This design was run with a modified .lib file in place of the original IHP SG13G2 PDK's. Gate delays, capacitances and power were changed (see the excerpt below), so these are not the results of the original IHP SG13G2. The PDK's .lef, .gds and wire RC files are unchanged.

==> src/rtl/lotr_pkg.sv <==
// ============================================================================
// Module : lotr_pkg
// Brief  : Shared fabric opcodes, UART command FSM states and frame constants.
// Rev    : 1.0 - initial release
// ============================================================================
`default_nettype none

package lotr_pkg;

  typedef enum logic [1:0] {
    RD     = 2'd0,
    WR     = 2'd1,
    RD_RSP = 2'd2,
    WR_RSP = 2'd3
  } t_opcode;

  typedef enum logic [2:0] {
    IDLE     = 3'd0,
    ADDR     = 3'd1,
    DATA     = 3'd2,
    REQ      = 3'd3,
    WAIT_RSP = 3'd4,
    TX       = 3'd5
  } t_uart_cmd_state;

  localparam logic [7:0] UART_CMD_WR  = 8'h57;
  localparam logic [7:0] UART_CMD_RD  = 8'h52;
  localparam logic [7:0] UART_RPL_OK  = 8'h4B;
  localparam logic [7:0] UART_RPL_ERR = 8'h3F;
  localparam logic [7:0] UART_RPL_TMO = 8'h54;

endpackage

`default_nettype wire

==> src/rtl/uart_reply_shifter.sv <==
// ============================================================================
// Module : uart_reply_shifter
// Brief  : Up-to-4-byte reply buffer, parallel load, MSB-first valid/ready drain.
// Rev    : 1.0 - initial release
// ============================================================================
`default_nettype none

module uart_reply_shifter (
  input  logic        clk,
  input  logic        rst,
  input  logic        load,
  input  logic [2:0]  load_len,
  input  logic [31:0] load_bytes,
  output logic        tx_valid,
  output logic [7:0]  tx_data,
  input  logic        tx_ready,
  output logic        last_accept,
  output logic        cmd_done
);

  logic [31:0] r_buf;
  logic [2:0]  r_cnt;
  logic        r_valid;
  logic        r_done;
  logic        w_accept;

  assign w_accept    = r_valid && tx_ready;
  assign last_accept = w_accept && (r_cnt == 3'd1);

  always_ff @(posedge clk or posedge rst) begin
    if (rst) begin
      r_buf   <= '0;
      r_cnt   <= '0;
      r_valid <= 1'b0;
      r_done  <= 1'b0;
    end else begin
      r_done <= last_accept;
      if (load) begin
        r_buf   <= load_bytes;
        r_cnt   <= load_len;
        r_valid <= (load_len != 3'd0);
      end else if (w_accept) begin
        // Shift the next byte up into the output slot; zero-fill behind it.
        r_buf   <= {r_buf[23:0], 8'h00};
        r_cnt   <= r_cnt - 3'd1;
        r_valid <= !last_accept;
      end
    end
  end

  assign tx_valid = r_valid;
  assign tx_data  = r_buf[31:24];
  assign cmd_done = r_done;

endmodule

`default_nettype wire

==> src/rtl/uart_cmd_sequencer.sv <==
// ============================================================================
// Module : uart_cmd_sequencer
// Brief  : Parses UART W/R frames, issues one C2F request, streams reply bytes.
// Rev    : 1.0 - initial release
// ============================================================================
`default_nettype none

module uart_cmd_sequencer
  import lotr_pkg::*;
#(
  parameter int         BYTE_TIMEOUT = 200000,
  parameter int         RSP_TIMEOUT  = 1024,
  parameter logic [1:0] THREAD_ID    = 2'd0
) (
  input  logic        clk,
  input  logic        rst,
  input  logic        rx_valid,
  input  logic [7:0]  rx_data,
  output logic        tx_valid,
  output logic [7:0]  tx_data,
  input  logic        tx_ready,
  output logic        C2F_ReqValidQ500H,
  output t_opcode     C2F_ReqOpcodeQ500H,
  output logic [31:0] C2F_ReqAddressQ500H,
  output logic [31:0] C2F_ReqDataQ500H,
  output logic [1:0]  C2F_ReqThreadIDQ500H,
  input  logic        C2F_RspValidQ502H,
  input  t_opcode     C2F_RspOpcodeQ502H,
  input  logic [31:0] C2F_RspDataQ502H,
  input  logic        C2F_RspStall,
  output logic        cmd_done,
  output logic        busy
);

  localparam int c_BT_W = $clog2(BYTE_TIMEOUT + 1);
  localparam int c_RT_W = $clog2(RSP_TIMEOUT + 1);
  localparam logic [c_BT_W-1:0] c_BT_MAX  = c_BT_W'(BYTE_TIMEOUT);
  localparam logic [c_BT_W-1:0] c_BT_FIRE = c_BT_W'(BYTE_TIMEOUT - 1);
  localparam logic [c_RT_W-1:0] c_RT_MAX  = c_RT_W'(RSP_TIMEOUT);
  localparam logic [c_RT_W-1:0] c_RT_FIRE = c_RT_W'(RSP_TIMEOUT - 1);

  t_uart_cmd_state   r_state;
  t_opcode           r_op;
  logic [31:0]       r_addr;
  logic [31:0]       r_data;
  logic [1:0]        r_byte_cnt;
  logic [c_BT_W-1:0] r_byte_tmr;
  logic [c_RT_W-1:0] r_rsp_tmr;

  logic        w_rsp_match;
  logic        w_byte_tmo;
  logic        w_rsp_tmo;
  logic        w_req_fire;
  logic        w_tx_last;
  logic        w_load;
  logic [2:0]  w_load_len;
  logic [31:0] w_load_bytes;

  assign w_rsp_match = C2F_RspValidQ502H &&
                       (((r_op == RD) && (C2F_RspOpcodeQ502H == RD_RSP)) ||
                        ((r_op == WR) && (C2F_RspOpcodeQ502H == WR_RSP)));
  // Timeouts fire on the last allowed cycle and take priority over a same-cycle rx byte.
  assign w_byte_tmo  = ((r_state == ADDR) || (r_state == DATA)) && (r_byte_tmr == c_BT_FIRE);
  assign w_rsp_tmo   = (r_state == WAIT_RSP) && !w_rsp_match && (r_rsp_tmr == c_RT_FIRE);
  assign w_req_fire  = (r_state == REQ) && !C2F_RspStall;

  always_comb begin
    w_load       = 1'b0;
    w_load_len   = 3'd1;
    w_load_bytes = {UART_RPL_ERR, 24'h0};
    case (r_state)
      IDLE: begin
        if (rx_valid && (rx_data != UART_CMD_WR) && (rx_data != UART_CMD_RD)) begin
          w_load = 1'b1;
        end
      end
      ADDR, DATA: begin
        if (w_byte_tmo) begin
          w_load       = 1'b1;
          w_load_bytes = {UART_RPL_TMO, 24'h0};
        end
      end
      WAIT_RSP: begin
        if (w_rsp_match) begin
          w_load = 1'b1;
          if (r_op == RD) begin
            w_load_len   = 3'd4;
            w_load_bytes = C2F_RspDataQ502H;
          end else begin
            w_load_bytes = {UART_RPL_OK, 24'h0};
          end
        end else if (w_rsp_tmo) begin
          w_load       = 1'b1;
          w_load_bytes = {UART_RPL_TMO, 24'h0};
        end
      end
      default: ;
    endcase
  end

  always_ff @(posedge clk or posedge rst) begin
    if (rst) begin
      r_state    <= IDLE;
      r_op       <= RD;
      r_addr     <= '0;
      r_data     <= '0;
      r_byte_cnt <= '0;
      r_byte_tmr <= '0;
      r_rsp_tmr  <= '0;
    end else begin
      case (r_state)
        IDLE: begin
          r_byte_cnt <= '0;
          r_byte_tmr <= '0;
          if (rx_valid) begin
            if (rx_data == UART_CMD_WR || rx_data == UART_CMD_RD) begin
              r_op    <= (rx_data == UART_CMD_WR) ? WR : RD;
              r_addr  <= '0;
              r_data  <= '0;
              r_state <= ADDR;
            end else begin
              r_state <= TX;
            end
          end
        end
        ADDR, DATA: begin
          if (w_byte_tmo) begin
            r_state <= TX;
          end else if (rx_valid) begin
            r_byte_tmr <= '0;
            r_byte_cnt <= r_byte_cnt + 2'd1;
            if (r_state == ADDR) r_addr <= {r_addr[23:0], rx_data};
            else                 r_data <= {r_data[23:0], rx_data};
            if (r_byte_cnt == 2'd3) begin
              r_state <= ((r_state == ADDR) && (r_op == WR)) ? DATA : REQ;
            end
          end else if (r_byte_tmr != c_BT_MAX) begin
            r_byte_tmr <= r_byte_tmr + c_BT_W'(1);
          end
        end
        REQ: begin
          r_rsp_tmr <= '0;
          if (w_req_fire) r_state <= WAIT_RSP;
        end
        WAIT_RSP: begin
          if (w_rsp_match || w_rsp_tmo) begin
            r_state <= TX;
          end else if (r_rsp_tmr != c_RT_MAX) begin
            r_rsp_tmr <= r_rsp_tmr + c_RT_W'(1);
          end
        end
        TX: begin
          if (w_tx_last) r_state <= IDLE;
        end
        default: r_state <= IDLE;
      endcase
    end
  end

  uart_reply_shifter u_reply (
    .clk        (clk),
    .rst        (rst),
    .load       (w_load),
    .load_len   (w_load_len),
    .load_bytes (w_load_bytes),
    .tx_valid   (tx_valid),
    .tx_data    (tx_data),
    .tx_ready   (tx_ready),
    .last_accept(w_tx_last),
    .cmd_done   (cmd_done)
  );

  // Valid is gated by stall directly so the request leaves on the first unstalled cycle.
  assign C2F_ReqValidQ500H    = w_req_fire;
  assign C2F_ReqOpcodeQ500H   = r_op;
  assign C2F_ReqAddressQ500H  = r_addr;
  assign C2F_ReqDataQ500H     = (r_op == WR) ? r_data : 32'h0;
  assign C2F_ReqThreadIDQ500H = THREAD_ID;
  assign busy                 = (r_state != IDLE);

endmodule

`default_nettype wire

==> config.mk <==
export PLATFORM = ihp-sg13g2
export DESIGN_NAME = uart_cmd_sequencer
export DESIGN_NICKNAME = d
export VERILOG_FILES = /design/src/rtl/lotr_pkg.sv /design/src/rtl/uart_reply_shifter.sv /design/src/rtl/uart_cmd_sequencer.sv
export SDC_FILE = /design/constraint.sdc
export NUM_CORES = 1
export LEC_CHECK = 0
export BUFFER_PORTS_ARGS = -buffer_cell sg13g2_buf_2
export CORE_ASPECT_RATIO = 1.1
export CORE_UTILIZATION = 40
export CTS_BUF_LIST = sg13g2_buf_8
export DETAILED_ROUTE_END_ITERATION = 10
export LIB_FILES = /design/modified/sg13g2_stdcell_typ_1p20V_25C.lib
export SLEW_MARGIN = 20
export SYNTH_ARGS = -nofsm -noshare
export SYNTH_HDL_FRONTEND = slang
export SYNTH_SLANG_ARGS = --single-unit
==> constraint.sdc <==
create_clock -name clk -period 11.3 [get_ports clk]
set_input_delay 0.565 -clock clk [delete_from_list [all_inputs] [get_ports clk]]
set_output_delay 0.565 -clock clk [all_outputs]
set_load 0.1 [all_outputs]
==> ihp-sg13g2_excerpts/config.mk <==
# From ihp-sg13g2/config.mk (excerpt)
# A value set with ?= is a default, which the design's own settings replace.
export DONT_USE_CELLS += \
sg13g2_lgcp_1 \
sg13g2_sighold \
sg13g2_slgcp_1 \
sg13g2_dfrbp_2
export IO_PLACER_V ?= Metal2
export IO_PLACER_H ?= Metal3
export CORE_MARGIN ?= 17.5
export PLACE_DENSITY ?= 0.65
export MIN_ROUTING_LAYER    ?= Metal2
export MAX_ROUTING_LAYER    ?= Metal5
==> ihp-sg13g2_excerpts/tech.lef <==
# From ihp-sg13g2/lef/sg13g2_tech.lef (excerpt)
LAYER Metal2
  TYPE ROUTING ;
  DIRECTION VERTICAL ;
  PITCH 0.48 ;
  WIDTH 0.20 ;
END Metal2
LAYER Metal3
  TYPE ROUTING ;
  DIRECTION HORIZONTAL ;
  PITCH 0.42 ;
  WIDTH 0.20 ;
END Metal3
LAYER Metal4
  TYPE ROUTING ;
  DIRECTION VERTICAL ;
  PITCH 0.48 ;
  WIDTH 0.20 ;
END Metal4
LAYER Metal5
  TYPE ROUTING ;
  DIRECTION HORIZONTAL ;
  PITCH 0.42 ;
  WIDTH 0.20 ;
END Metal5
# From ihp-sg13g2/lef/sg13g2_stdcell.lef (excerpt)
SITE CoreSite
  CLASS CORE ;
  SIZE 0.48 BY 3.78 ;
END CoreSite
==> ihp-sg13g2_excerpts/setRC.tcl <==
# From ihp-sg13g2/setRC.tcl (excerpt)
# kohm/um and pF/um, for estimates until the routed wires are extracted.
set_layer_rc -layer Metal2 -resistance 2.53519E-03 -capacitance 1.69121E-04
set_layer_rc -layer Metal3 -resistance 1.54329E-03 -capacitance 1.82832E-04
set_layer_rc -layer Metal4 -resistance 6.31424E-04 -capacitance 1.66454E-04
set_layer_rc -layer Metal5 -resistance 6.84051E-04 -capacitance 8.57431E-05
set_wire_rc -signal -resistance 2.07259E-03 -capacitance 1.73072E-04
set_wire_rc -clock -resistance 2.48603E-03 -capacitance 1.44812E-04
==> ihp-sg13g2_excerpts/modified/cells.lib <==
/* modified .lib (not the original values) */
/* An excerpt, not the whole library; the values are the modified ones that the flow read. Cells:
   for some kinds of gate, the type with the most instances after synthesis of the first run. Some
   cells of the worst setup path after synthesis of the first run are included. Delay tables are
   given for some arcs of that path, cut to the rows and columns near its slews and loads. Further
   tables are examples, with their first few index points only. Other cells, attributes and tables
   are omitted. */
/* /design/modified/sg13g2_stdcell_typ_1p20V_25C.lib (modified) */
library (sg13g2_stdcell_typ_1p20V_25C) {
  delay_model : table_lookup;
  capacitive_load_unit (1,pf);
  leakage_power_unit : "1pW";
  time_unit : "1ns";
  voltage_unit : "1V";
  nom_voltage : 1.2;
  power_lut_template (POWER_7x7ds1) {
    variable_1 : input_transition_time;
    variable_2 : total_output_net_capacitance;
  }
  lu_table_template (TIMING_DELAY_7x7ds1) {
    variable_1 : input_net_transition;
    variable_2 : total_output_net_capacitance;
  }
  power_lut_template (passive_POWER_7x1ds1) {
    variable_1 : input_transition_time;
  }
  cell (sg13g2_a22oi_1) {
    area : 10.8486;
    cell_leakage_power : 168.027;
    pin (Y) {
      direction : "output";
      function : "!((A1*A2)+(B1*B2))";
      timing () {
        related_pin : "A1";
        timing_sense : negative_unate;
        timing_type : combinational;
        cell_rise (TIMING_DELAY_7x7ds1) {
          index_1 ("0.0186, 0.0966, 0.174");
          index_2 ("0.001, 0.0234, 0.039");
          values ( \
            "0.0486678, 0.166995, 0.248167", \
            "0.0738252, 0.19697, 0.278478", \
            "0.0887855, 0.221921, 0.304158" \
          );
        }
      }
    }
    pin (A1) {
      direction : "input";
      capacitance : 0.00319672;
    }
    pin (A2) {
      direction : "input";
      capacitance : 0.00318856;
    }
    pin (B1) {
      direction : "input";
      capacitance : 0.00312901;
    }
    pin (B2) {
      direction : "input";
      capacitance : 0.00310585;
    }
  }
  cell (sg13g2_and2_1) {
    area : 9.072;
    cell_leakage_power : 205.039;
    pin (X) {
      direction : "output";
      function : "(A*B)";
      timing () {
        related_pin : "A";
        timing_sense : positive_unate;
        timing_type : combinational;
        cell_rise (TIMING_DELAY_7x7ds1) {
          index_1 ("0.0186, 0.0966");
          index_2 ("0.001, 0.0234, 0.039");
          values ( \
            "0.0702754, 0.143187, 0.189512", \
            "0.104396, 0.17834, 0.224584" \
          );
        }
      }
    }
    pin (A) {
      direction : "input";
      capacitance : 0.00277139;
    }
    pin (B) {
      direction : "input";
      capacitance : 0.00276437;
    }
  }
  cell (sg13g2_buf_1) {
    area : 7.2576;
    cell_leakage_power : 191.952;
    pin (X) {
      direction : "output";
      function : "A";
      timing () {
        related_pin : "A";
        timing_sense : positive_unate;
        timing_type : combinational;
        cell_rise (TIMING_DELAY_7x7ds1) {
          index_1 ("0.0186, 0.0966, 0.174");
          index_2 ("0.001, 0.0234, 0.039");
          values ( \
            "0.0506949, 0.117621, 0.162069", \
            "0.0846338, 0.152213, 0.196733", \
            "0.105864, 0.174195, 0.21863" \
          );
        }
      }
    }
    pin (A) {
      direction : "input";
      capacitance : 0.00289714;
    }
  }
  cell (sg13g2_dfrbpq_1) {
    area : 48.9888;
    cell_leakage_power : 525.831;
    pin (Q) {
      direction : "output";
      function : "IQ";
      timing () {
        related_pin : "CLK";
        timing_sense : non_unate;
        timing_type : rising_edge;
        cell_rise (TIMING_DELAY_7x7ds1) {
          index_1 ("0.0186, 0.0966");
          index_2 ("0.001, 0.0234");
          values ( \
            "0.161001, 0.228203", \
            "0.199699, 0.267493" \
          );
        }
      }
    }
    pin (CLK) {
      direction : "input";
      capacitance : 0.00274198;
      internal_power () {
        rise_power (passive_POWER_7x1ds1) {
          index_1 ("0.0186, 0.0966");
          values ( \
            "0.0152446, 0.0147115" \
          );
        }
      }
    }
    pin (D) {
      direction : "input";
      capacitance : 0.00140542;
    }
    pin (RESET_B) {
      direction : "input";
      capacitance : 0.00503579;
    }
    ff (IQ,IQN) {
      clear : "RESET_B'";
      clocked_on : "CLK";
      next_state : "D";
    }
  }
  cell (sg13g2_inv_1) {
    area : 5.4432;
    cell_leakage_power : 132.937;
    pin (Y) {
      direction : "output";
      function : "!(A)";
      timing () {
        related_pin : "A";
        timing_sense : negative_unate;
        timing_type : combinational;
        cell_rise (TIMING_DELAY_7x7ds1) {
          index_1 ("0.0186, 0.0966, 0.174");
          index_2 ("0.001, 0.0234");
          values ( \
            "0.0331092, 0.136684", \
            "0.0641318, 0.20508", \
            "0.0796295, 0.259258" \
          );
        }
      }
    }
    pin (A) {
      direction : "input";
      capacitance : 0.00306817;
    }
  }
  cell (sg13g2_mux2_1) {
    area : 18.144;
    cell_leakage_power : 349.801;
    pin (X) {
      direction : "output";
      function : "(!S*A0)+(S*A1)";
      timing () {
        related_pin : "A0";
        timing_sense : positive_unate;
        timing_type : combinational;
        cell_rise (TIMING_DELAY_7x7ds1) {
          index_1 ("0.0186, 0.0966, 0.174");
          index_2 ("0.001, 0.0234");
          values ( \
            "0.0692086, 0.131073", \
            "0.100319, 0.162475", \
            "0.121489, 0.184428" \
          );
        }
      }
    }
    pin (A0) {
      direction : "input";
      capacitance : 0.00278055;
    }
    pin (A1) {
      direction : "input";
      capacitance : 0.00288461;
    }
    pin (S) {
      direction : "input";
      capacitance : 0.00505031;
    }
  }
  cell (sg13g2_nand2_1) {
    area : 7.2576;
    cell_leakage_power : 135.68;
    pin (Y) {
      direction : "output";
      function : "!(A*B)";
      timing () {
        related_pin : "B";
        timing_sense : negative_unate;
        timing_type : combinational;
        cell_fall (TIMING_DELAY_7x7ds1) {
          index_1 ("0.0966, 0.174, 0.3294");
          index_2 ("0.001, 0.0234");
          values ( \
            "0.0716333, 0.198072", \
            "0.0887654, 0.235631", \
            "0.1108, 0.297103" \
          );
        }
      }
      internal_power () {
        related_pin : "B";
        rise_power (POWER_7x7ds1) {
          index_1 ("0.0186, 0.0966");
          index_2 ("0.001, 0.0234, 0.039");
          values ( \
            "0.00285804, 0.00307421, 0.00303805", \
            "0.00263453, 0.00287476, 0.00288238" \
          );
        }
      }
    }
    pin (A) {
      direction : "input";
      capacitance : 0.00337654;
    }
    pin (B) {
      direction : "input";
      capacitance : 0.0034844;
    }
  }
  cell (sg13g2_nor2_1) {
    area : 7.2576;
    cell_leakage_power : 183.261;
    pin (Y) {
      direction : "output";
      function : "!(A+B)";
    }
    pin (A) {
      direction : "input";
      capacitance : 0.00304068;
    }
    pin (B) {
      direction : "input";
      capacitance : 0.00291906;
    }
  }
  cell (sg13g2_nor3_1) {
    area : 9.072;
    pin (Y) {
      direction : "output";
      function : "!(A+B+C)";
      timing () {
        related_pin : "C";
        timing_sense : negative_unate;
        timing_type : combinational;
        cell_rise (TIMING_DELAY_7x7ds1) {
          index_1 ("0.0186, 0.0966");
          index_2 ("0.0648, 0.108");
          values ( \
            "0.556269, 0.895858", \
            "0.583784, 0.924678" \
          );
        }
      }
    }
    pin (A) {
      direction : "input";
      capacitance : 0.00301098;
    }
    pin (B) {
      direction : "input";
      capacitance : 0.00302226;
    }
    pin (C) {
      direction : "input";
      capacitance : 0.00289876;
    }
  }
  cell (sg13g2_o21ai_1) {
    area : 9.072;
    cell_leakage_power : 214.022;
    pin (Y) {
      direction : "output";
      function : "!((A1+A2)*B1)";
      timing () {
        related_pin : "A1";
        timing_sense : negative_unate;
        timing_type : combinational;
        cell_rise (TIMING_DELAY_7x7ds1) {
          index_1 ("0.0186, 0.0966");
          index_2 ("0.001, 0.0234");
          values ( \
            "0.0835519, 0.279534", \
            "0.119185, 0.32004" \
          );
        }
      }
      internal_power () {
        related_pin : "B1";
        rise_power (POWER_7x7ds1) {
          index_1 ("0.0186, 0.0966, 0.174");
          index_2 ("0.001, 0.0234");
          values ( \
            "0.00291718, 0.00380181", \
            "0.002653, 0.00339524", \
            "0.00290841, 0.00314607" \
          );
        }
      }
    }
    pin (A1) {
      direction : "input";
      capacitance : 0.00468645;
    }
    pin (A2) {
      direction : "input";
      capacitance : 0.00464343;
    }
    pin (B1) {
      direction : "input";
      capacitance : 0.00446139;
    }
  }
  cell (sg13g2_or2_1) {
    area : 9.072;
    cell_leakage_power : 152.81;
    pin (X) {
      direction : "output";
      function : "(A+B)";
      timing () {
        related_pin : "A";
        timing_sense : positive_unate;
        timing_type : combinational;
        cell_rise (TIMING_DELAY_7x7ds1) {
          index_1 ("0.0186, 0.0966");
          index_2 ("0.001, 0.0234");
          values ( \
            "0.076095, 0.16516", \
            "0.126266, 0.216038" \
          );
        }
      }
    }
    pin (A) {
      direction : "input";
      capacitance : 0.0025675;
    }
    pin (B) {
      direction : "input";
      capacitance : 0.002389;
    }
  }
  cell (sg13g2_tielo) {
    area : 7.2576;
    cell_leakage_power : 69.4176;
    pin (L_LO) {
      direction : "output";
      function : "0";
    }
  }
  cell (sg13g2_xor2_1) {
    area : 14.5152;
    cell_leakage_power : 186.665;
    pin (X) {
      direction : "output";
      function : "(A^B)";
      timing () {
        related_pin : "A";
        timing_sense : non_unate;
        timing_type : combinational;
        cell_rise (TIMING_DELAY_7x7ds1) {
          index_1 ("0.0186, 0.0966");
          index_2 ("0.001, 0.0234");
          values ( \
            "0.0910256, 0.295534", \
            "0.135376, 0.346839" \
          );
        }
      }
    }
    pin (A) {
      direction : "input";
      capacitance : 0.00735395;
    }
    pin (B) {
      direction : "input";
      capacitance : 0.00657358;
    }
  }
}
(results with the modified .lib)
Word-level counts from Yosys, hierarchy flattened
Index checks and enable logic that the tools add are counted.
Word-level totals
  register bits: 137
  input bits: 48
  output and inout port bits: 80
  logic and storage cells: 132
Operators by class
  add/subtract/negate cells: 4
  equality and inequality tests: 32
  multiplexer cells: 51
  reduce and logical (&&, ||, !) cells: 34
Operator list (number)
  $mux 32: 13
  $pmux 32 s2: 3
  $mux 31: 2
  $mux 18: 3
  $mux 3: 13
  $pmux 18 s2: 1
  $mux 11: 2
  $pmux 11 s2: 1
  $add 18x1->18 const B: 1
  $eq 18x18->1 const B: 1
  $ne 18x18->1 const B: 1
  $reduce_and 6->1: 3
  $eq 8x7->1 const B: 2
  $ne 2x2->1 const B: 8
  $ne 8x7->1 const B: 2
  $pmux 3 s5: 1
  $logic_and 1x1->1: 12
  $reduce_and 3->1: 4
  $add 11x1->11 const B: 1
  $eq 11x10->1 const B: 1
  $ne 11x11->1 const B: 1
  $ne 3x3->1 const B: 3
  $mux 1: 8
  $eq 2x2->1 const B: 3
  17 further kinds: 31

Depth between registers and ports, before layout
Gate-level depths: netlist of the first run.
  depth after elaboration: 11
  mapped depth: 11
  depth with buffers taken out: 6

Modules after synthesis
A second synthesis of the first run with hierarchy kept.
Second synthesis, totals
  cells, all modules: 825
  area total of the unflattened synthesis: 13431.9 um^2
By module, submodules not included
  uart_cmd_sequencer: instances 1, cells each 677, area each 10198.7 um^2, sequential area each 4849.9 um^2
  uart_reply_shifter: instances 1, cells each 148, area each 3233.3 um^2, sequential area each 1812.6 um^2

Least setup slack after synthesis of the first run
OpenSTA, ideal clock, no wires.
  kind: flip-flop to output port
  start: register r_state[0]
  end: output C2F_ReqValidQ500H
  arrival time: 1.406 ns
  slack: 9.329 ns
  cell stages (with the launch flop): 5
  path buffers: 2
  cells stage by stage: dfrbpq_1 -> buf_4 -> buf_1 -> nand2_1 -> nor3_1
Between the ends
  word-level cells in the longest chain between the ends: 2
Ends and longest elaborated chain
  start: declaration: RTL line uart_cmd_sequencer.sv:42  | t_uart_cmd_state r_state;
  start signal: assignment: RTL line uart_cmd_sequencer.sv:135  | r_state <= ((r_state == ADDR) && (r_op == WR)) ? DATA : REQ;
  $eq 3x2->1: RTL line uart_cmd_sequencer.sv:65  | assign w_req_fire = (r_state == REQ) && !C2F_RspStall;
  $logic_and 1x1->1: RTL line uart_cmd_sequencer.sv:65
  end: declaration: RTL line uart_cmd_sequencer.sv:22  | output logic C2F_ReqValidQ500H,
No other way between the ends.

Final worst setup path of the first run
  start: register r_state[0]
  end: register r_addr[20], in the netlist C2F_ReqAddressQ500H[20]
Between the ends
  word-level cells in the longest chain between the ends: 5
  elaborated cells on any way between the ends: 14
  those cells by class: eq/ne: 7; mux: 1; reduce/logical: 6
Ends and longest elaborated chain
  $eq 3x1->1 or $eq 3x2->1 (tied branches): RTL line uart_cmd_sequencer.sv:63, uart_cmd_sequencer.sv:111, uart_cmd_sequencer.sv:132
  $logic_or 1x1->1: RTL line uart_cmd_sequencer.sv:63  | assign w_byte_tmo = ((r_state == ADDR) || (r_state == DATA)) && (r_byte_tmr == c_BT_FIRE);
  $logic_and 1x1->1: RTL line uart_cmd_sequencer.sv:63
  $ne 2x2->1 (no line)
  $reduce_and 6->1 (no line)
  end signal: assignment: RTL line uart_cmd_sequencer.sv:132  | if (r_state == ADDR) r_addr <= {r_addr[23:0], rx_data};
  end: declaration: RTL line uart_cmd_sequencer.sv:44  | logic [31:0] r_addr;
Parallel ways exist; a longest one is shown, timed or not.
A chain may end at the register's enable or synchronous reset.

Use of the excerpt's cells after synthesis of the first run
Cells by type
  nand2_1: number 141, area of all instances 1023.3 um^2
  dfrbpq_1: number 136, area of all instances 6662.5 um^2
  o21ai_1: number 99, area of all instances 898.1 um^2
  and2_1: number 60, area of all instances 544.3 um^2
  nor2_1: number 36, area of all instances 261.3 um^2
  buf_1: number 33, area of all instances 239.5 um^2
  inv_1: number 30, area of all instances 163.3 um^2
  a22oi_1: number 24, area of all instances 260.4 um^2
  mux2_1: number 16, area of all instances 290.3 um^2
  xor2_1: number 13, area of all instances 188.7 um^2
  nor3_1: number 7, area of all instances 63.5 um^2
  or2_1: number 5, area of all instances 45.4 um^2
  tielo: number 1, area of all instances 7.3 um^2
  other types (21): number 141, area of all instances 1770.9 um^2
  total: number 742, area of all instances 12418.7 um^2

Slew, load and delay along the worst setup path after synthesis of the first run
OpenSTA, ideal clock, no wires.
Launch
  kind: flip-flop to output port
  launch clock arrival: 0.0000 ns
Arcs
  dfrbpq_1: pins CLK -> Q, transitions rise -> rise, input transition 0.0000 ns, load capacitance 0.0049 pF, arc delay 0.1636 ns
  buf_4: pins A -> X, transitions rise -> rise, input transition 0.0332 ns, load capacitance 0.0268 pF, arc delay 0.1018 ns
  buf_1: pins A -> X, transitions rise -> rise, input transition 0.0450 ns, load capacitance 0.0318 pF, arc delay 0.1533 ns
  nand2_1: pins B -> Y, transitions rise -> fall, input transition 0.1404 ns, load capacitance 0.0088 pF, arc delay 0.1291 ns
  nor3_1: pins C -> Y, transitions fall -> rise, input transition 0.0888 ns, load capacitance 0.1000 pF, arc delay 0.8587 ns
End of the path
  arrival time: 1.4064 ns
  required time: 10.7350 ns
  slack: 9.3286 ns

(results with the modified .lib)
==> insert_results.sql, run 1 <==
INSERT INTO impl_metrics (metric_group, metric, value, unit) VALUES
('clocking', 'tritoncts', 'built', ''),
('die', 'floorplan.rows', '48', ''),
('routing', 'dr_total_vias', '5520', ''),
('timing', 'fin_crit_sh', '22.6', '%'),
('placed_design', 'place.gp.congestion', '0.533', ''),
('synthesis', 'dominantRegCellSynth', 'dfrbpq_1', ''),
('layout', 'diodes_inserted', '0', ''),
('setup_path', 'crit_path_end_kind', 'register', ''),
('synthesis', 'synthesis.area_per_instance', '16.7', 'um2'),
('clocking', 'tritoncts_num_sinks', '136', ''),
('timing', 'fanout_violations', '1', ''),
('power', 'peakVddDrop', '3.44', 'mV'),
('setup_path', 'worst-setup-path-type', 'reg2reg', ''),
('timing', 'worst_slew_pin_slew', '0.464', 'ns'),
('timing', 'drv_slew', '0', ''),
('synthesis', 'yosys-mux-area-fraction', '2.34', '%'),
('routing', 'drt_pass1_iterations', '4', ''),
('synthesis', 'synth.yosys.warnings', '1', ''),
('routing', 'routedWlPerCell', '25.5', 'um'),
('timing', 'fmax', '391', 'MHz'),
('setup_path', 'worst-endpoint-required', '11.49', 'ns'),
('routing', 'antenna_violating_nets_post_route', '0', ''),
('layout', 'area.growth.synth_to_final', '17.6', '%'),
('timing', 'worst_clock_skew', '0.00643', 'ns'),
('timing', 'fin_crit', '2.56', 'ns'),
('power', 'power.density', '159', 'nW/um2'),
('clocking', 'post_cts_resized', '0', ''),
('grt', 'antenna_found_initial', '0', ''),
('timing', 'setup_violation_total_in_the_final_timing_report', '0', ''),
('routing', 'drt-total-wl', '24000', 'um'),
('routing', 'detail_route.iter0.violations', '227', ''),
('routing', 'total_metal4_wirelength_after_detailed_routing', '183', 'um'),
('timing', 'post-route-worst-setup-slack', '8.74', 'ns'),
('synthesis', 'synth_simple_gate_area_share', '21.8', '%'),
('status', 'violated_checks', 'fanout limit', ''),
('timing', 'unrepaired_setup_endpoints_after_global_routing', 'no', ''),
('timing', 'totalNegativeSetupSlack', '0', 'ns'),
('synthesis', 'synth-compound-area-share', '12.5', '%'),
('clocking', 'h-tree-depth', '5', ''),
('die', 'io_pins', '128', ''),
('grt', 'grt_max_degree', '17', ''),
('routing', 'wl_metal2', '12700', 'um'),
('clocking', 'path_clk_slew', '0.03', 'ns'),
('grt', 'gr-usage-all-layers', '7.25', '%'),
('grt', 'grt_first_pass_wirelength', '37600', 'um'),
('grt', 'number_of_global_route_vias_before_repair', '5718', ''),
('layout', 'post_route_cells_drive_above_1_share', '19.6', '%'),
('die', 'floorplan.die_area', '44600', 'um2'),
('timing', 'report.final.hold_viol_count', '0', ''),
('layout', 'finish.net_count', '983', ''),
('die', 'dieWidth', '203', 'um'),
('power', 'static-leakage-power', '1.33', 'uW'),
('setup_path', 'critical_path_peak_fanout', '8', ''),
('die', 'die_h', '220', 'um'),
('placed_design', 'dp_hpwl', '18600', 'um'),
('synthesis', 'syn_inst', '742', ''),
('min_path', 'min-delay-path-class', 'reg2reg', ''),
('clocking', 'hold_bufs_inserted_after_cts', '0', ''),
('synthesis', 'ys_seq_area_share', '53.6', '%'),
('status', 'outcome', 'finished with violations', ''),
('die', 'core_area', '30400', 'um2'),
('grt', 'grt.overflow.total', '0', ''),
('routing', 'post_route_drc', '0', ''),
('synthesis', 'synth_comb_area_leader', 'simple AND/OR/NAND/NOR gates', ''),
('setup_path', 'worst_setup_path_start_kind', 'register', ''),
('synthesis', 'synth.ff_latch_count', '136', ''),
('placed_design', 'place.port_buffers', '124', ''),
('synthesis', 'yosys.cell_types.count', '34', ''),
('placed_design', 'place_ws', '8.70', 'ns'),
('setup_path', 'worst_ep_arrival_time', '2.75', 'ns'),
('clocking', 'cts_inserted_buffers', '49', ''),
('routing', 'routed-wl-metal3', '11100', 'um'),
('clocking', 'post_cts.repair.setup_buffers', '0', ''),
('die', 'initial_core_util', '40.9', '%'),
('routing', 'vias_per_cell', '5.87', ''),
('synthesis', 'netlist_area', '12400', 'um2'),
('die', 'well_tap_count', '0', ''),
('timing', 'max_slew_margin', '81.5', '%'),
('synthesis', 'synthXorXnorAreaFrac', '2.57', '%'),
('clocking', 'max-clock-path-buffers', '3', ''),
('clocking', 'clock_latency', '0.33', 'ns'),
('run', 'maxCapViolations', '0', ''),
('clocking', 'clock-root-buffer', 'buf_8', '');
## layer usage
layer	GRT usage, %	share of wire [%]	vias up
Metal5	0	0	-
Metal1	-	-	2977
Metal4	0	0.76	0
Metal2	17.6	53	2505
Metal3	12.0	46	38
## layout make-up
class                   count  area (um2)
clock buffers              49        1160
clock inverters             8        43.5
fillers                  1809       15800
inverters                  30         163
multi-input cells         513        4860
flip-flops and latches    136        6660
tie cells                   3        21.8
repair buffers            202        1690
## cell families after synthesis
group           Yosys count
buf+inv                  92
xor+xnor                 22
other cells               1
flops                   136
compound gates          157
simple gates            318
mux                      16
## final timing paths
kind,from,slack (ns),to,cells after the start
max,r_state[0],8.74,C2F_ReqAddressQ500H[20],10
min in group asynchronous,rst,0.65,u_reply.cmd_done,2
min,r_rsp_tmr[10],0.29,r_rsp_tmr[10],1
min reg2reg,r_rsp_tmr[10],0.29,r_rsp_tmr[10],1
max in group asynchronous,rst,9.41,r_byte_tmr[10],7
max reg2reg,r_state[0],8.74,C2F_ReqAddressQ500H[20],10
## state kept, by name (all words and copies together), names as in the netlist, 2 cells and up
name,count
u_reply.r_cnt,3
r_byte_tmr,18
r_data,32
u_reply.r_buf,32
r_byte_cnt,2
r_rsp_tmr,11
r_state,3
C2F_ReqAddressQ500H,32
## Yosys cell counts, types with 13 or more instances
cell | number | area [um2]
nand2_1 | 141 | 1020
dfrbpq_1 | 136 | 6660
o21ai_1 | 99 | 898
and2_1 | 60 | 544
nor2_1 | 36 | 261
buf_1 | 33 | 240
inv_1 | 30 | 163
a22oi_1 | 24 | 260
nand3_1 | 21 | 191
a21o_1 | 20 | 254
mux2_1 | 16 | 290
buf_8 | 13 | 307
xor2_1 | 13 | 189
## critical path, stage by stage, from the launching register on
cell	delay (ns)
dfrbpq_1	0.27
xnor2_1	0.26
nor4_2	0.14
nand4_1	0.44
nand4_1	0.33
buf_1	0.22
buf_1	0.21
buf_1	0.19
buf_1	0.20
nand2_1	0.12
o21ai_1	0.06
## through the flow
step                instances  util [%]  cell area (um2)  power (uW)  hold WS [ns]
floorplan                 744         -            12400        1670         0.274
global placement          884      44.1            13400        1740         0.292
detailed placement        884      44.1            13400        1750         0.290
CTS                       941      48.0            14600        2330         0.298
global route              941      48.0            14600        2400         0.317
finish                    941      48.0            14600        2320         0.293
## cells in the final DEF (no fill, tap or decap), drive strengths merged
| master | n |
|---|---|
| inv | 38 |
| dfrbpq | 136 |
| buf | 251 |
| nand3 | 21 |
| and2 | 60 |
| mux2 | 16 |
| a221oi | 1 |
| nand3b | 2 |
| nor2b | 4 |
| a22oi | 24 |
| nor3 | 8 |
| nand4 | 12 |
| nand2 | 141 |
| o21ai | 99 |
| nor2 | 37 |
| or2 | 5 |
| a21o | 20 |
| xnor2 | 9 |
| or4 | 1 |
| and3 | 7 |
| and4 | 1 |
| nor4 | 11 |
| tielo | 3 |
| a21oi | 13 |
| nand2b | 8 |
| xor2 | 13 |
## report_power, final
group / internal (uW) / switching [uW] / total, uW
registers: 1120 / 61.0 / 1180
logic: 193 / 364 / 557
clock network: 408 / 168 / 577
Power figures use the tool's default switching activity.
==> run 2: changes to the inputs <==
Clock period 11.3 ns to 2.2 ns, I/O delays scaled along.
(results with the modified .lib)
==> run 2 against run 1 <==
The run still ends with fanout limit unresolved. Clock skew about the same. Total power increased to 5.2 times the previous value. Non-clock buffer count increased by 35. Worst setup slack got worse by 8.4 ns. Critical path depth decreased by 1. Clock-buffer cell count unchanged. Combinational power increased to 5.2 times the previous value. Highest routed layer is now Metal5.
==> insert_results.sql, run 2 (synthesized netlist as in run 1, its figures left out) <==
INSERT INTO impl_metrics (metric_group, metric, value, unit) VALUES
('status', 'outcome', 'finished with violations', ''),
('status', 'violated_checks', 'fanout limit', ''),
('layout', 'finish.net_count', '1018', ''),
('die', 'core_area', '30400', 'um2'),
('layout', 'post_route_cells_drive_above_1_share', '20.1', '%'),
('power', 'power.density', '790', 'nW/um2'),
('clocking', 'tritoncts', 'built', ''),
('timing', 'totalNegativeSetupSlack', '0', 'ns'),
('timing', 'fin_crit_sh', '86.2', '%'),
('routing', 'drt-total-wl', '24700', 'um'),
('clocking', 'path_clk_slew', '0.03', 'ns'),
('setup_path', 'crit_path_end_kind', 'register', ''),
('placed_design', 'place.port_buffers', '124', ''),
('layout', 'diodes_inserted', '0', ''),
('layout', 'mostFrequentLayoutCells', 'nand2_1, dfrbpq_1, buf_2', ''),
('die', 'dieWidth', '203', 'um'),
('routing', 'routedWlPerCell', '25.3', 'um'),
('setup_path', 'worst-endpoint-required', '2.40', 'ns'),
('die', 'floorplan.rows', '48', ''),
('power', 'static-leakage-power', '1.31', 'uW'),
('timing', 'drv_slew', '0', ''),
('setup_path', 'worst_setup_path_start_kind', 'register', ''),
('timing', 'finalHoldWorstSlack', '0.0598', 'ns'),
('routing', 'total_metal4_wirelength_after_detailed_routing', '232', 'um'),
('timing', 'fanout_violations', '1', ''),
('clocking', 'post_cts.repair.setup_buffers', '0', ''),
('routing', 'wl_metal2', '13200', 'um'),
('routing', 'dr_total_vias', '5669', ''),
('grt', 'gr-usage-all-layers', '7.43', '%'),
('timing', 'setup_violation_total_in_the_final_timing_report', '0', ''),
('routing', 'routed-wl-metal3', '11300', 'um'),
('timing', 'unrepaired_setup_endpoints_after_global_routing', 'no', ''),
('grt', 'antenna_found_initial', '0', ''),
('clocking', 'max-clock-path-buffers', '3', ''),
('placed_design', 'dp_hpwl', '18500', 'um'),
('placed_design', 'place.gp.congestion', '0.538', ''),
('clocking', 'h-tree-depth', '5', ''),
('layout', 'area.growth.synth_to_final', '21.9', '%'),
('layout', 'final.fill_count', '1760', ''),
('die', 'io_pins', '128', ''),
('setup_path', 'critical_path_peak_fanout', '8', ''),
('setup_path', 'r2r_slack', '0.30', 'ns'),
('timing', 'worst_slew_pin_slew', '0.491', 'ns'),
('grt', 'grt.overflow.total', '0', ''),
('min_path', 'min-delay-path-class', 'in2reg', ''),
('timing', 'worst_clock_skew', '0.00676', 'ns'),
('clocking', 'tritoncts_num_sinks', '136', ''),
('layout', 'mostFrequentLayoutCell', 'nand2_1', ''),
('timing', 'report.final.hold_viol_count', '0', ''),
('layout', 'finish.utilization', '49.8', '%'),
('timing', 'max_slew_margin', '80.4', '%'),
('die', 'well_tap_count', '0', ''),
('setup_path', 'worst-setup-path-type', 'reg2reg', ''),
('timing', 'fmax', '527', 'MHz'),
('grt', 'number_of_global_route_vias_before_repair', '5849', ''),
('clocking', 'clock_latency', '0.33', 'ns'),
('clocking', 'clock-root-buffer', 'buf_8', ''),
('die', 'die_h', '220', 'um'),
('die', 'floorplan.die_area', '44600', 'um2'),
('grt', 'grt_first_pass_wirelength', '38300', 'um'),
('routing', 'vias_per_cell', '5.81', ''),
('timing', 'fin_crit', '1.90', 'ns'),
('routing', 'antenna_violating_nets_post_route', '0', ''),
('routing', 'post_route_drc', '0', ''),
('clocking', 'cts_inserted_buffers', '49', ''),
('setup_path', 'worst_ep_arrival_time', '2.10', 'ns'),
('power', 'peakVddDrop', '10.9', 'mV'),
('routing', 'drt_pass1_iterations', '4', ''),
('die', 'initial_core_util', '40.9', '%'),
('grt', 'grt_max_degree', '17', ''),
('run', 'maxCapViolations', '0', ''),
('routing', 'detail_route.iter0.violations', '241', '');
-- run 2: power breakdown --
group | internal, uW | total, uW | switching (uW)
sequential | 5750 | 6060 | 305
combinational | 1040 | 2920 | 1880
clock | 2100 | 2980 | 886
total | 8890 | 12000 | 3070
-- run 2: repair_timing --
action                    4_1_cts  5_1_grt
hold buffers                   27        0
resized for setup               0        0
hold endpoints to repair       26        0
-- run 2: critical path: stages, from the launching register on --
cell	delay (ns)
dfrbpq_1	0.25
xnor2_1	0.25
nor4_2	0.14
nand4_1	0.26
buf_1	0.19
and3_2	0.17
buf_1	0.15
buf_1	0.18
o21ai_1	0.09
a22oi_1	0.08
-- run 2: area by class of cell --
type | count | area, um2 | share of cell area, %
Timing Repair Buffer | 237 | 2220 | 14.7
Clock buffer | 49 | 1160 | 7.63
Multi-Input combinational cell | 513 | 4860 | 32.1
Inverter | 30 | 169 | 1.11
Sequential cell | 136 | 6660 | 44.0
Tie cell | 3 | 21.8 | 0.144
Clock inverter | 8 | 43.5 | 0.288
-- run 2: path summary, 6_finish.rpt --
path | from | depth (start not counted) | end
setup / recovery | r_state[0] | 9 | u_reply.r_buf[31]
hold / removal | rx_data[3] | 3 | C2F_ReqAddressQ500H[3]
setup reg to reg | r_state[0] | 9 | u_reply.r_buf[31]
hold reg to reg | r_rsp_tmr[10] | 1 | r_rsp_tmr[10]
max in group asynchronous | rst | 5 | r_data[29]
min in group asynchronous | rst | 2 | r_data[6]
-- run 2: metal layers --
layer	vias up	part of all wire [%]	global-route usage, %
Metal1	3047	-	-
Metal2	2562	53	18.4
Metal3	58	46	12.0
Metal4	2	0.94	0
Metal5	-	0.024	0
-- run 2: per-stage QoR --
| stage | total power [uW] | worst slack, ns | instances | area, um2 |
|---|---|---|---|---|
| final | 12000 | 0.303 | 976 | 15100 |
| after global routing | 12400 | 0.161 | 976 | 15100 |
| after CTS | 12000 | 0.309 | 976 | 15100 |
| after detailed placement | 8980 | 0.323 | 892 | 13500 |
| after global placement | 8970 | 0.389 | 892 | 13500 |
| after floorplan | 8520 | 0.332 | 744 | 12400 |
==> run 3: changes to the inputs <==
Settings changed: ABC_AREA set to 1, SETUP_SLACK_MARGIN set to 0.15.
(results with the modified .lib)
==> run 3 against run 2 <==
The flow still finishes with violations (fanout limit). Clock-buffer cell count did not move. Largest cell class unchanged. Synthesized area is 2.6% higher. Non-clock buffer count rose by 7. Largest power group unchanged. Clock skew barely moved.
==> insert_results.sql, run 3 <==
INSERT INTO impl_metrics (metric_group, metric, value, unit) VALUES
('status', 'outcome', 'finished with violations', ''),
('status', 'violated_checks', 'fanout limit', ''),
('die', 'initial_core_util', '40.6', '%'),
('run', 'maxCapViolations', '0', ''),
('synthesis', 'yosys.cell_types.count', '33', ''),
('layout', 'area.growth.synth_to_final', '23.9', '%'),
('setup_path', 'worst-setup-path-type', 'reg2reg', ''),
('synthesis', 'dominantRegCellSynth', 'dfrbpq_1', ''),
('layout', 'post_route_cells_drive_above_1_share', '22.9', '%'),
('power', 'peakVddDrop', '7.69', 'mV'),
('grt', 'antenna_found_initial', '0', ''),
('power', 'static-leakage-power', '1.36', 'uW'),
('grt', 'grt_max_degree', '17', ''),
('synthesis', 'yosys-top-cells-area', 'dfrbpq_1, a21oi_1, nor2_1', ''),
('placed_design', 'place.gp.congestion', '0.487', ''),
('clocking', 'clock-root-buffer', 'buf_8', ''),
('layout', 'finish.net_count', '1144', ''),
('die', 'core_area', '31400', 'um2'),
('grt', 'grt_first_pass_wirelength', '40100', 'um'),
('timing', 'finalHoldWorstSlack', '0.0242', 'ns'),
('synthesis', 'synth.ff_latch_count', '136', ''),
('synthesis', 'synth.yosys.warnings', '1', ''),
('synthesis', 'synth_comb_area_leader', 'simple AND/OR/NAND/NOR gates', ''),
('synthesis', 'netlist_area', '12700', 'um2'),
('synthesis', 'synthesis.area_per_instance', '15.0', 'um2'),
('clocking', 'post_cts_resized', '0', ''),
('clocking', 'path_clk_slew', '0.03', 'ns'),
('layout', 'finish.utilization', '50.3', '%'),
('routing', 'total_metal4_wirelength_after_detailed_routing', '781', 'um'),
('setup_path', 'crit_path_end_kind', 'register', ''),
('synthesis', 'yosys-mux-area-fraction', '0.142', '%'),
('timing', 'drv_slew', '0', ''),
('synthesis', 'yosysTopAreaCell', 'dfrbpq_1', ''),
('routing', 'wl_metal2', '13600', 'um'),
('min_path', 'hold_depth', '3', ''),
('synthesis', 'syn_inst', '849', ''),
('timing', 'totalNegativeSetupSlack', '0', 'ns'),
('synthesis', 'synthXorXnorAreaFrac', '0.342', '%'),
('die', 'well_tap_count', '0', ''),
('layout', 'diodes_inserted', '0', ''),
('clocking', 'tritoncts_num_sinks', '136', ''),
('routing', 'routedWlPerCell', '23.0', 'um'),
('layout', 'final.fill_count', '1840', ''),
('layout', 'mostFrequentLayoutCell', 'a21oi_1', ''),
('clocking', 'max-clock-path-buffers', '3', ''),
('timing', 'fanout_violations', '1', ''),
('synthesis', 'synth.most_common_cell', 'a21oi_1', ''),
('timing', 'fin_crit', '1.84', 'ns'),
('synthesis', 'top_area_cell_type_share_of_the_netlist_area', '52.3', '%'),
('timing', 'setup_violation_total_in_the_final_timing_report', '0', ''),
('timing', 'fin_crit_sh', '83.6', '%'),
('synthesis', 'netlist_top_cells_count', 'a21oi_1, dfrbpq_1, inv_1, nor2_1, nand2_1', ''),
('routing', 'routed-wl-metal3', '10900', 'um'),
('timing', 'worst_slew_pin_slew', '0.309', 'ns'),
('placed_design', 'dp_hpwl', '19400', 'um'),
('grt', 'grt.overflow.total', '0', ''),
('min_path', 'min-delay-path-class', 'in2reg', ''),
('timing', 'unrepaired_setup_endpoints_after_global_routing', 'no', ''),
('clocking', 'cts_inserted_buffers', '49', ''),
('clocking', 'tritoncts', 'built', ''),
('routing', 'drt-total-wl', '25400', 'um'),
('die', 'floorplan.rows', '49', ''),
('setup_path', 'critical_path_peak_fanout', '8', ''),
('clocking', 'h-tree-depth', '5', ''),
('timing', 'worst_clock_skew', '0.00718', 'ns'),
('setup_path', 'worst_setup_path_start_kind', 'register', ''),
('synthesis', 'synth_simple_gate_area_share', '22.4', '%'),
('timing', 'report.final.hold_viol_count', '0', ''),
('routing', 'vias_per_cell', '5.62', ''),
('timing', 'max_slew_margin', '87.7', '%'),
('synthesis', 'ys_seq_area_share', '52.3', '%'),
('die', 'dieWidth', '205', 'um'),
('routing', 'drt_pass1_iterations', '5', ''),
('setup_path', 'worstRegToRegCells', '13', ''),
('placed_design', 'place.port_buffers', '124', ''),
('grt', 'number_of_global_route_vias_before_repair', '6378', ''),
('routing', 'antenna_violating_nets_post_route', '0', ''),
('power', 'power.density', '893', 'nW/um2'),
('placed_design', 'place_ws', '0.344', 'ns'),
('clocking', 'clock_latency', '0.33', 'ns'),
('timing', 'fmax', '544', 'MHz'),
('setup_path', 'worst_ep_arrival_time', '2.05', 'ns'),
('setup_path', 'worst-endpoint-required', '2.41', 'ns'),
('synthesis', 'synth-compound-area-share', '14.5', '%'),
('routing', 'detail_route.iter0.violations', '204', ''),
('die', 'floorplan.die_area', '45600', 'um2'),
('die', 'io_pins', '128', ''),
('layout', 'mostFrequentLayoutCells', 'a21oi_1, dfrbpq_1, inv_1', ''),
('die', 'die_h', '222', 'um'),
('routing', 'dr_total_vias', '6196', ''),
('routing', 'post_route_drc', '0', ''),
('timing', 'post-route-worst-setup-slack', '0.360', 'ns'),
('grt', 'gr-usage-all-layers', '7.53', '%');
## run 3: cell count changes in the layout (fill, tap and decap cells not counted), moves of 12 or more
cell,change
and2_1,-58
mux2_1,-15
nand2_2,+12
a21oi_1,+137
inv_1,+99
nor2_1,+79
o21ai_1,-91
nor2_2,+29
nand2_1,-88
xor2_1,-12
nor3_1,+40
nand2b_1,+15
## run 3: area by class of cell
type,instances,area [um2],area share [%]
inverter,140,813,5.15
timing repair buffer,244,2310,14.6
sequential,136,6660,42.2
multi-input combinational,522,4770,30.3
clock buffer,49,1160,7.32
clock inverter,8,43.5,0.276
tie,3,21.8,0.138
## run 3: worst max-delay path, cell delays in order, from the launching register on
cell and delay, ns:
dfrbpq_1 0.24, inv_4 0.08, nand2_2 0.07, nor2_2 0.05
nor2_2 0.21, nor3_2 0.08, a21oi_2 0.09, inv_2 0.08
nor3_2 0.08, nand2_1 0.28, buf_4 0.18, buf_1 0.15
a21oi_1 0.09, a21oi_1 0.04
## run 3: worst paths after layout
check / start / to / slack [ns]
hold / removal: rx_data[5] / r_data[5] / 0.02
setup reg to reg: r_state[2] / r_data[26] / 0.36
min in group asynchronous: rst / r_byte_tmr[10] / 0.08
hold reg to reg: r_byte_tmr[13] / r_byte_tmr[13] / 0.27
setup / recovery: r_state[2] / r_data[26] / 0.36
max in group asynchronous: rst / r_data[30] / 1.42
## run 3: routing by layer
layer   up-vias  track usage [%]  part of all wire [%]
Metal1     3337                -                     -
Metal2     2743             18.9                    54
Metal5        -                0                     0
Metal3      116             11.7                    43
Metal4        0            0.326                   3.1
## run 3: kinds of logic after synthesis
family	Yosys count
flops	136
simple gates	325
compound gates	193
mux	1
xor+xnor	3
buf+inv	190
other cells	1
## run 3: timing repair
action                     CTS  global route
setup buffers                0             2
setup endpoints to repair    0             8
hold buffers                31             2
hold endpoints to repair    35             2
## run 3: metrics by stage
stage               power [uW]  instances  area, um2
floorplan                10300        851      12800
global placement         11100       1008      14000
detailed placement       11100       1010      14000
CTS                      14200       1098      15700
global route             14700       1102      15800
finish                   14100       1102      15800
## run 3: where the power goes
group | internal [uW] | switching (uW) | total, uW
clock | 2100 | 873 | 2970
sequential | 6540 | 398 | 6940
combinational | 1360 | 2820 | 4190
total | 10000 | 4090 | 14100
